## src/rtl/pipe_ctrl_pkg.sv

```systemverilog
// pipe_ctrl_pkg: hazard-controller FSM states, RV32I opcode constants and the NOP used for IF/ID flushes
package pipe_ctrl_pkg;
    typedef enum logic [1:0] {
        RUN       = 2'b00,
        LU_STALL  = 2'b01,
        IMEM_WAIT = 2'b10,
        REDIRECT  = 2'b11
    } hz_state_e;
    localparam logic [6:0] OP_LUI    = 7'b0110111;
    localparam logic [6:0] OP_AUIPC  = 7'b0010111;
    localparam logic [6:0] OP_JAL    = 7'b1101111;
    localparam logic [6:0] OP_OP     = 7'b0110011;
    localparam logic [6:0] OP_STORE  = 7'b0100011;
    localparam logic [6:0] OP_BRANCH = 7'b1100011;
    localparam logic [31:0] NOP      = 32'h0000_0013;
endpackage

```

## src/rtl/load_use_detect.sv

```systemverilog
// load_use_detect: flags an ID-stage source register that depends on the load currently in EX
module load_use_detect
    import pipe_ctrl_pkg::*;
(
    input  logic [31:0] id_instruction,
    input  logic        ex_mem_read,
    input  logic [4:0]  ex_rd,
    output logic        load_use
);
    logic [6:0] opcode;
    logic [4:0] rs1;
    logic [4:0] rs2;
    logic       rs1_used;
    logic       rs2_used;
    logic       unused_bits;
    assign opcode      = id_instruction[6:0];
    assign rs1         = id_instruction[19:15];
    assign rs2         = id_instruction[24:20];
    assign unused_bits = ^{id_instruction[31:25], id_instruction[14:7]};
    assign rs1_used    = !(opcode inside {OP_LUI, OP_AUIPC, OP_JAL});
    assign rs2_used    = opcode inside {OP_OP, OP_STORE, OP_BRANCH};
    assign load_use    = ex_mem_read && (ex_rd != 5'd0) &&
                         ((rs1_used && ex_rd == rs1) || (rs2_used && ex_rd == rs2));
endmodule

```

## src/rtl/pipeline_hazard_ctrl.sv

```systemverilog
// pipeline_hazard_ctrl: Mealy stall/flush controller for a 5-stage pipeline; define PIPE_PERF_CNT_EN to enable the perf counters
module pipeline_hazard_ctrl
    import pipe_ctrl_pkg::*;
(
    input  logic        clk,
    input  logic        reset,
    input  logic [31:0] id_instruction,
    input  logic        ex_mem_read,
    input  logic [4:0]  ex_rd,
    input  logic        branch_taken,
    input  logic        imem_ready,
    output logic        pc_write,
    output logic        ifid_write,
    output logic        ifid_flush,
    output logic        idex_bubble,
    output logic [1:0]  state_dbg,
    output logic [31:0] stall_cycles,
    output logic [31:0] flush_events
);
    hz_state_e state;
    hz_state_e next_state;
    logic      load_use;
    load_use_detect u_lud (
        .id_instruction (id_instruction),
        .ex_mem_read    (ex_mem_read),
        .ex_rd          (ex_rd),
        .load_use       (load_use)
    );
    always_ff @(posedge clk)
        state <= reset ? RUN : next_state;
    always_comb begin
        next_state  = RUN;
        pc_write    = 1'b1;
        ifid_write  = 1'b1;
        ifid_flush  = 1'b0;
        idex_bubble = 1'b0;
        if (reset) begin
            pc_write    = 1'b0;
            ifid_flush  = 1'b1;
            idex_bubble = 1'b1;
        end else if (branch_taken) begin
            ifid_write  = 1'b0;
            ifid_flush  = 1'b1;
            idex_bubble = 1'b1;
            next_state  = REDIRECT;
        end else if (load_use && state == RUN) begin
            pc_write    = 1'b0;
            ifid_write  = 1'b0;
            idex_bubble = 1'b1;
            next_state  = LU_STALL;
        end else if (!imem_ready) begin
            pc_write    = 1'b0;
            ifid_flush  = 1'b1;
            next_state  = IMEM_WAIT;
        end else begin
            ifid_flush  = (state == REDIRECT);
        end
    end
    assign state_dbg = state;
`ifdef PIPE_PERF_CNT_EN
    always_ff @(posedge clk) begin
        if (reset) begin
            stall_cycles <= 32'd0;
            flush_events <= 32'd0;
        end else begin
            if (!pc_write && stall_cycles != 32'hFFFF_FFFF)
                stall_cycles <= stall_cycles + 32'd1;
            if (branch_taken && flush_events != 32'hFFFF_FFFF)
                flush_events <= flush_events + 32'd1;
        end
    end
`else
    assign stall_cycles = 32'd0;
    assign flush_events = 32'd0;
`endif
endmodule
```

## config.mk

```make
export PLATFORM = ihp-sg13g2
export DESIGN_NAME = pipeline_hazard_ctrl
export DESIGN_NICKNAME = d
export VERILOG_FILES = /design/src/rtl/pipe_ctrl_pkg.sv /design/src/rtl/load_use_detect.sv /design/src/rtl/pipeline_hazard_ctrl.sv
export SDC_FILE = /design/constraint.sdc
export NUM_CORES = 1
export LEC_CHECK = 0
export BUFFER_PORTS_ARGS = -buffer_cell sg13g2_buf_2
export CAP_MARGIN = 20
export CORE_AREA = 17 17 80 83
export DETAILED_ROUTE_END_ITERATION = 12
export DIE_AREA = 0 0 97 100
export MAX_ROUTING_LAYER = Metal4
export PLACE_DENSITY = 0.75
export SYNTH_ARGS = -nofsm -noshare
export SYNTH_HDL_FRONTEND = slang
export SYNTH_SLANG_ARGS = --single-unit
```

## constraint.sdc

```tcl
create_clock -name clk -period 1 [get_ports clk]
set_input_delay 0.05 -clock clk [delete_from_list [all_inputs] [get_ports clk]]
set_output_delay 0.05 -clock clk [all_outputs]
set_load 0.02 [all_outputs]
```

==> results.md, run 1 <==
- The run finished, with violations left.
- Once detailed placement completed, the half-perimeter wirelength came to 3090 µm.
- The average wire length per cell after detail routing is 21.6 µm.
- The post-route clock skew is 0.00235 ns.
- The kind of start point of the critical path is an input port.
- The final RePlAce weighted congestion is 0.720.
- The share of the yosys chip area belonging to registers is 0.0914.
- The critical path goes through buf_2 -> xor2_1 -> nor3_2 -> nand4_1 -> a221oi_1 -> o21ai_1 -> buf_2.
- STA classifies the critical path endpoint as an output port.
- In this run, CTS created clock tree buffers numbering 3.
- The core footprint is 0.00377 mm².
- The fmax is 0.986 GHz.
- The number of buffers inserted by port buffering is 32.
- Registers take 98.0 µm².
- Of the total synthesized cell area, the portion taken by AND, OR, NAND and NOR gates is 0.195.
- The critical path is of the input port to output port type.
- The number of antenna diodes in the final layout is 0.
- Of the cells placed in the final design, the portion with a size suffix greater than 1 is 0.260.
- The register with the most flip-flops in the layout has 2 of them.
- Of the total synthesized cell area, the portion taken by XOR and XNOR cells is 0.135.
- The aggregate routed wire length is 3320 µm.
- The remaining global-route overflow is 0.
- The post-detailed-route DRC marker count is 0.
- The number of maximum-capacitance constraint violations is 0.
- OpenSTA, run right after detailed placement, puts the worst setup slack at -0.0204 ns.
- The area of the die is 0.00970 mm².
- The leakage dissipation is 0.146 µW.
- The initial core utilization is 0.284.
- The initial DRC count is 15.
- For the worst setup path, the data required time is 0.95 ns.
- The via density per instance is 3.60.
- The post-route minimum period is 1.01 ns.
- The detail route stage leaves a number of antenna-violating nets equal to 0.
- Synthesis produced a netlist whose cell count is 114.
- The final reports fail on setup timing.
- The final setup violation count is 1.
- The total standard cell area after synthesis is 0.00107 mm².
- The maximum fanout count along the critical path is 2.
- In the global route stage, overall resource usage came out at 0.0620.
- The delay of the slowest cell on the worst path is 0.25 ns.
- The number of distinct library cells after synthesis is 22.
- The final hold slack is 0.0616 ns.
- The count of vias placed by the detailed router is 555.
- The die height is 100 µm.
- The buffer levels on the longest clock path is 2.
- The number of buffers inserted by hold repair at cts is 0.
- After synthesis, the largest family of logic cells by area is buffers and inverters.
- The final-layout fill cell count is 260.
- The most used flip-flop cell after synthesis is dfrbpq_1.
- The clock latency on the worst-skew pair is 0.13 ns.
- Dividing the final minimum period by the clock period gives 1.01.
- The number of global-route vias before repair was 625.
- For this run, the post-layout net count is 198.
- The maximum level of the CTS H-tree is 1.
- Summing all multi-input logic gate instances after layout gives 484 µm².
- The floorplan step set the die width to 97 µm.
- From synthesis to final layout, the design area changed by 39.4%.
- The final max-slew violation count is 0.
- The average size of a mapped cell is 9.41 µm².
- The max-fanout violation count came to 0.
- The CTS tree is built.
- The number of antenna violations at the first check in global routing is 0.
- The total number of tap cells is 0.
- The least setup slack across all paths after layout is -0.0139 ns.
- The multiplexer area fraction after synthesis is 0.
- The final sum of negative setup slack is -0.0139 ns.
- VDD sags by at most 0.000575 V.
- The share of the synthesized area in compound gates (AO/OA/AOI/OAI) is 0.112.
- The count of state elements after synthesis is 2.
- The first detailed-routing pass ran for 4 iterations.
- The number of hold violations in the final report was 0.
- The worst-case headroom to the max-slew limit is 0.914.
- The clock net sink count is 2.
- The library cell contributing the largest single delay on the critical path is a221oi_1.
- Setup repair after global routing could not meet its margin everywhere.
- The data arrival time at the worst-slack endpoint is 0.96 ns.
- The number of top-level pins is 112.
- The ratio of total power to cell area is 291 mW/mm².
- The row count is 16.
- At the pin with the least slew margin, the transition time is 0.216 ns.
- The number of synthesis warnings is 1.
- The path type of the worst min-delay path is input port to flop.
- The cell class contributing the biggest share of worst-path delay is compound AO/OA/AOI/OAI gates.
- The clock root buffer is buf_2.
- The pin count of the biggest net entering global routing is 5.
- Together, buffers and inverters on the worst path number 2.
- After clock tree synthesis, the clock-pin slew on the worst setup and hold paths is 0.02 ns.
- Counting stages on the worst path, the most repeated cell is buf_2.
- The wire length of the first global-routing pass is 4480 µm.
==> where the power goes <==
group          internal (µW)  switching [µW]
Sequential               113            2.32
Clock                   58.1            29.4
Combinational           71.0             161
==> layout make-up <==
cell class              count  share of cell area
flip-flops and latches      2              0.0655
inverters                   4              0.0146
tie cells                  66               0.320
clock buffers               3              0.0182
multi-input cells          42               0.324
repair buffers             37               0.257
==> timing repair <==
item / CTS / global route
resized for setup: 0 / 7
setup endpoints to repair: 2 / 4
setup buffers: 0 / 4
pin swaps: 2 / 8
endpoints found under the hold margin: 0 / 0
==> cells in the mapped netlist, types with 2 or more instances <==
master / count / share of area
and2_1: 3 / 0.025
nand3_1: 2 / 0.017
a21oi_1: 2 / 0.017
a221oi_1: 3 / 0.041
and3_1: 2 / 0.024
inv_1: 4 / 0.020
dfrbpq_1: 2 / 0.091
o21ai_1: 5 / 0.042
nand2_1: 5 / 0.034
buf_1: 64 / 0.43
xnor2_1: 4 / 0.054
nor2_1: 2 / 0.014
and4_1: 2 / 0.027
xor2_1: 6 / 0.081
==> metal layers <==
| metal | global-route usage | vias up | wire, µm |
|---|---|---|---|
| Metal1 | - | 321 | - |
| Metal2 | 0.104 | 232 | 1720 |
| Metal3 | 0.0760 | 2 | 1600 |
| Metal4 | 0 | 0 | 1 |
| Metal5 | - | - | 0 |
==> final timing paths <==
path                                     end                from  cells past startpoint  slack [ns]
worst max-delay path              ifid_write  id_instruction[20]                      7       -0.01
worst min-delay path            state_dbg[0]               reset                      2        0.06
worst max register to register  state_dbg[1]        state_dbg[0]                      5        0.22
worst min register to register  state_dbg[0]        state_dbg[0]                      5        0.49
==> metrics by stage <==
step                      instances   util  power (µW)  cell area [µm²]
after floorplan                 178      -         309             1540
after global placement          151  0.371         320             1400
after detailed placement        151  0.371         322             1400
after CTS                       154  0.378         412             1430
after global routing            154  0.396         465             1500
final                           154  0.396         435             1500
==> placed cells by master, fill, tap and decap left out <==
master	netlist	routed
o21ai_1	5	5
buf_8	0	4
xnor2_1	4	4
nand2_2	0	2
buf_2	0	31
tielo	1	64
and2_1	3	3
nor4_1	1	1
nor3_2	1	1
a21oi_1	2	2
nor2_1	2	1
tiehi	1	2
nand3_1	2	2
buf_1	64	5
nor2_2	1	2
nand4_1	1	1
inv_1	4	4
nor3_1	1	1
a21o_1	1	1
a221oi_1	3	3
and3_1	2	2
and4_1	2	2
xor2_1	6	6
nand2_1	5	3
dfrbpq_1	2	2
==> cells by family (layout without fill, tap and decap cells) <==
logic type | count (synthesis) | in the layout
and+or+nand+nor | 21 | 21
xor gates and xnor gates | 10 | 10
AOI/OAI and AO/OA | 11 | 11
DFF | 2 | 2
other | 2 | 66
buffers and inverters | 68 | 44
No activity file was read; power rests on OpenSTA's default activity.
==> inputs of run 2 (changes only) <==
- SYNTH_HIERARCHICAL: default -> 1
==> results.md, run 2 <==
- The aggregate routed wire length came to 3460 µm (was 3320 µm).
- The number of distinct library cells after synthesis is 24 (was 22).
- The data required time at the worst endpoint is 0.95 ns (about the same).
- The final max-slew violation count is 0 (unchanged).
- The post-route clock skew is 0.00145 ns (was 0.00235 ns).
- The average size of a mapped cell is 9.26 µm² (was 9.41 µm²).
- The clock latency on the worst-skew pair is 0.13 ns (about the same).
- Result of the run: finished, final reports clean (was complete, but fails checks).
- Top cell types by occurrence after synthesis: buf_1, xor2_1, inv_1 (was buf_1, xor2_1, nand2_1, o21ai_1).
- The die height was 100 µm (unchanged).
- The final sum of negative setup slack is 0 ns (was -0.0139 ns).
- The initial core utilization is 0.285 (was 0.284).
- The kind of start point of the critical path was an input port (unchanged).
- The most frequent standard cell in the layout excluding fill and tap cells is tielo (unchanged).
- The TritonCTS buffer count is 3 (unchanged).
- The maximum vdd ir drop is 0.000632 V (was 0.000575 V).
- The Metal4 usage came to 0 (unchanged).
- The CTS tree is built (unchanged).
- The worst min-delay path startpoint is reset (unchanged).
- The total Metal3 wirelength after detailed routing is 1320 µm (was 1600 µm).
- The wire length of the first global-routing pass is 4500 µm (was 4480 µm).
- The final cell count without fillers is 152 (was 154).
- The buffer levels on the longest clock path is 2 (unchanged).
- The fmax was 1.04 GHz (was 0.986 GHz).
- The die width is 97 µm (unchanged).
- The path type of the worst min-delay path is input port to flop (unchanged).
- The area added between synthesis and finish is 42.9% (was 39.4%).
- The path type of the worst setup path is input port to output port (unchanged).
- The clock edge transition at the registers on the reported setup and hold paths is 0.02 ns (about the same).
- The total number of tap cells is 0 (unchanged).
- Top cells by area, synth: buf_1, xor2_1, dfrbpq_1 (was buf_1, dfrbpq_1, xor2_1).
- The number of synthesis warnings is 4 (was 1).
- The number of iterations in the first detailed-routing pass came to 2 (was 4).
- The initial DRC count is 7 (was 15).
- The number of buffers inserted by hold repair at cts is 0 (unchanged).
- The share of the clock period used by the worst path is 0.962 (was 1.01).
- The maximum fanout count along the critical path is 4 (was 2).
- The number of hold violations in the final report was 0 (unchanged).
- The routing usage on Metal3 is 0.0596 (was 0.0760).
- The data arrival time at the worst-slack endpoint is 0.91 ns (was 0.96 ns).
- The post-route minimum period is 0.962 ns (was 1.01 ns).
- The cell class contributing the biggest share of worst-path delay was simple AND/OR/NAND/NOR gates (was compound AO/OA/AOI/OAI gates).
- The half-perimeter wire length after placement is 3030 µm (was 3090 µm).
- The final design instance area without fill came to 0.00153 mm² (was 0.00150 mm²).
- The dominant cell type by count on the critical path was o21ai_1 (was buf_2).
- The antenna cell count was 0 (unchanged).
- The final RePlAce weighted congestion came to 0.725 (was 0.720).
- The number of top-level pins came to 112 (unchanged).
- The slew at the pin closest to its max-slew limit is 0.152 ns (was 0.216 ns).
- The layer with the highest usage is Metal2 (unchanged).
- The Metal2 capacity usage during global routing was 0.134 (was 0.104).
- Top library cells by usage in the layout, fill and taps aside: tielo, buf_2, xor2_1 (unchanged).
- The library cell contributing the largest single delay on the critical path is nor2b_2 (was a221oi_1).
- The total standard cell area after synthesis is 0.00107 mm² (about the same).
- The instance count after placement with tap cells included was 148 (was 151).
- The count of state elements after synthesis is 2 (unchanged).
- The clock net sink count is 2 (unchanged).
- The placed standard-cell area is 0.00136 mm² (was 0.00140 mm²).
- The final setup violation count is 0 (was 1).
- The total routing usage reported by global routing is 0.0640 (was 0.0620).
- The kind of end point of the critical path is an output port (unchanged).
- The flip-flop count of the largest register, all copies and words added is 2 (unchanged).
- The share of the synthesized area in the top cell type came to 0.432 (was 0.433).
- The cell with the most instances after synthesis is buf_1 (unchanged).
- The pin count of the biggest net entering global routing is 5 (unchanged).
- The residual antenna-violating net count after detailed routing is 0 (unchanged).
- The Metal2 routed wirelength after detailed routing is 2130 µm (was 1720 µm).
- The Metal4 layer wire length in the routed design came to 8 µm (was 1 µm).
- The least setup slack across all paths after layout is 0.0381 ns (was -0.0139 ns).
- The number of global-route vias before repair is 583 (was 625).
- The number of antenna violations at the first check in global routing is 0 (unchanged).
- The row count came to 16 (unchanged).
- The worst setup path startpoint was ex_rd[0] (was id_instruction[20]).
- The maximum level of the CTS H-tree is 1 (unchanged).
- The area of the die was 0.00970 mm² (unchanged).
- The share of the yosys chip area belonging to registers is 0.0912 (was 0.0914).
- The post-placement setup slack is -0.0167 ns (was -0.0204 ns).
- The post-detailed-route DRC marker count came to 0 (unchanged).
- The main flop type after synthesis is dfrbpq_1 (unchanged).
- The delay of the slowest cell on the worst path is 0.13 ns (was 0.25 ns).
- The launch point of the worst reg-to-reg path is state_dbg[1] (was state_dbg[0]).
- The worst-case headroom to the max-slew limit came to 0.940 (was 0.914).
- The layout cell share with drive strength beyond 1 is 0.283 (was 0.260).
- CP cell instances: buf_4 -> xor2_1 -> nor3_2 -> o21ai_1 -> o21ai_1 -> nor2b_2 -> and2_2 -> nand2b_1 -> buf_2 (was buf_2 -> xor2_1 -> nor3_2 -> nand4_1 -> a221oi_1 -> o21ai_1 -> buf_2).
- The remaining global-route overflow is 0 (unchanged).
- The number of instances in the synthesized netlist is 116 (was 114).
- The library cell occupying the most area in the post-synthesis netlist was buf_1 (unchanged).
- The max-fanout violation count is 0 (unchanged).
- The core footprint is 0.00377 mm² (unchanged).
- The worst path buffer plus inverter count is 2 (unchanged).
- The clock root buffer was buf_2 (unchanged).
- The number of buffers inserted by port buffering is 32 (unchanged).
- The final hold slack came to 0.0661 ns (was 0.0616 ns).
- The number of maximum-capacitance constraint violations came to 0 (unchanged).
- The via density per instance is 3.50 (was 3.60).
- The ratio of total power to cell area was 294 mW/mm² (was 291 mW/mm²).
- Setup repair after global routing missed its margin: true (unchanged).
- The number of nets in the layout is 196 (was 198).
- The count of vias placed by the detailed router came to 532 (was 555).
- The leakage dissipation is 0.143 µW (was 0.146 µW).
- The average wire length per cell after detail routing came to 22.8 µm (was 21.6 µm).
-- run 2: cell types whose count changed in the layout (fill, tap and decap cells not counted), sizes merged, moves of 2 or more --
cell,change
and3,-2
nand2b,+2
inv,+2
and4,-2
xnor2,-2
xor2,+2
nor2b,+3
buf,-4
a221oi,-3
-- run 2: worst reg2reg max path: stages, from the launching register on --
cell	delay [ns]
dfrbpq_1	0.19
nor2b_2	0.06
and2_2	0.12
buf_1	0.07
o21ai_1	0.05
-- run 2: logic make-up (layout without fill, tap and decap cells) --
group	Yosys count	in the layout	synth area share
flip-flops	2	2	0.0912
other	2	66	0.0135
XOR/XNOR	10	10	0.135
AND/OR/NAND/NOR	23	23	0.220
AO/OA/AOI/OAI	9	9	0.0777
buffers and inverters	70	42	0.463
-- run 2: final timing paths --
kind / end / slack, ns / cells past startpoint
worst max-delay path: idex_bubble / 0.04 / 9
worst max register to register: state_dbg[1] / 0.38 / 4
worst min-delay path: state_dbg[0] / 0.07 / 2
worst min register to register: state_dbg[0] / 0.40 / 3
-- run 2: cell type report --
type	instances	area (µm²)
Multi-Input combinational cell	42	481
Fill cell	267	2240
Clock buffer	3	27.2
Sequential cell	2	98.0
Timing Repair Buffer	33	417
Inverter	6	32.7
Tie cell	66	479
-- run 2: metrics by stage --
step,total power (µW),util
floorplan,313,-
global placement,322,0.362
detailed placement,323,0.362
CTS,414,0.372
global route,484,0.407
finish,451,0.407
-- run 2: repair_timing --
item | CTS | global route
gates resized for setup | 1 | 11
setup buffers | 0 | 1
pin swaps | 3 | 12
cloned | 0 | 0
setup endpoints to repair | 4 | 4
-- run 2: where the power goes --
part | switching (µW) | internal, µW
clock network | 31.5 | 58.2
registers | 2.71 | 113
logic | 163 | 82.5
total | 197 | 254
-- run 2: metal layers --
layer	part of all wire	vias to the layer above
Metal1	-	304
Metal2	0.62	224
Metal3	0.38	4
Metal4	0.0023	0
Metal5	0	-
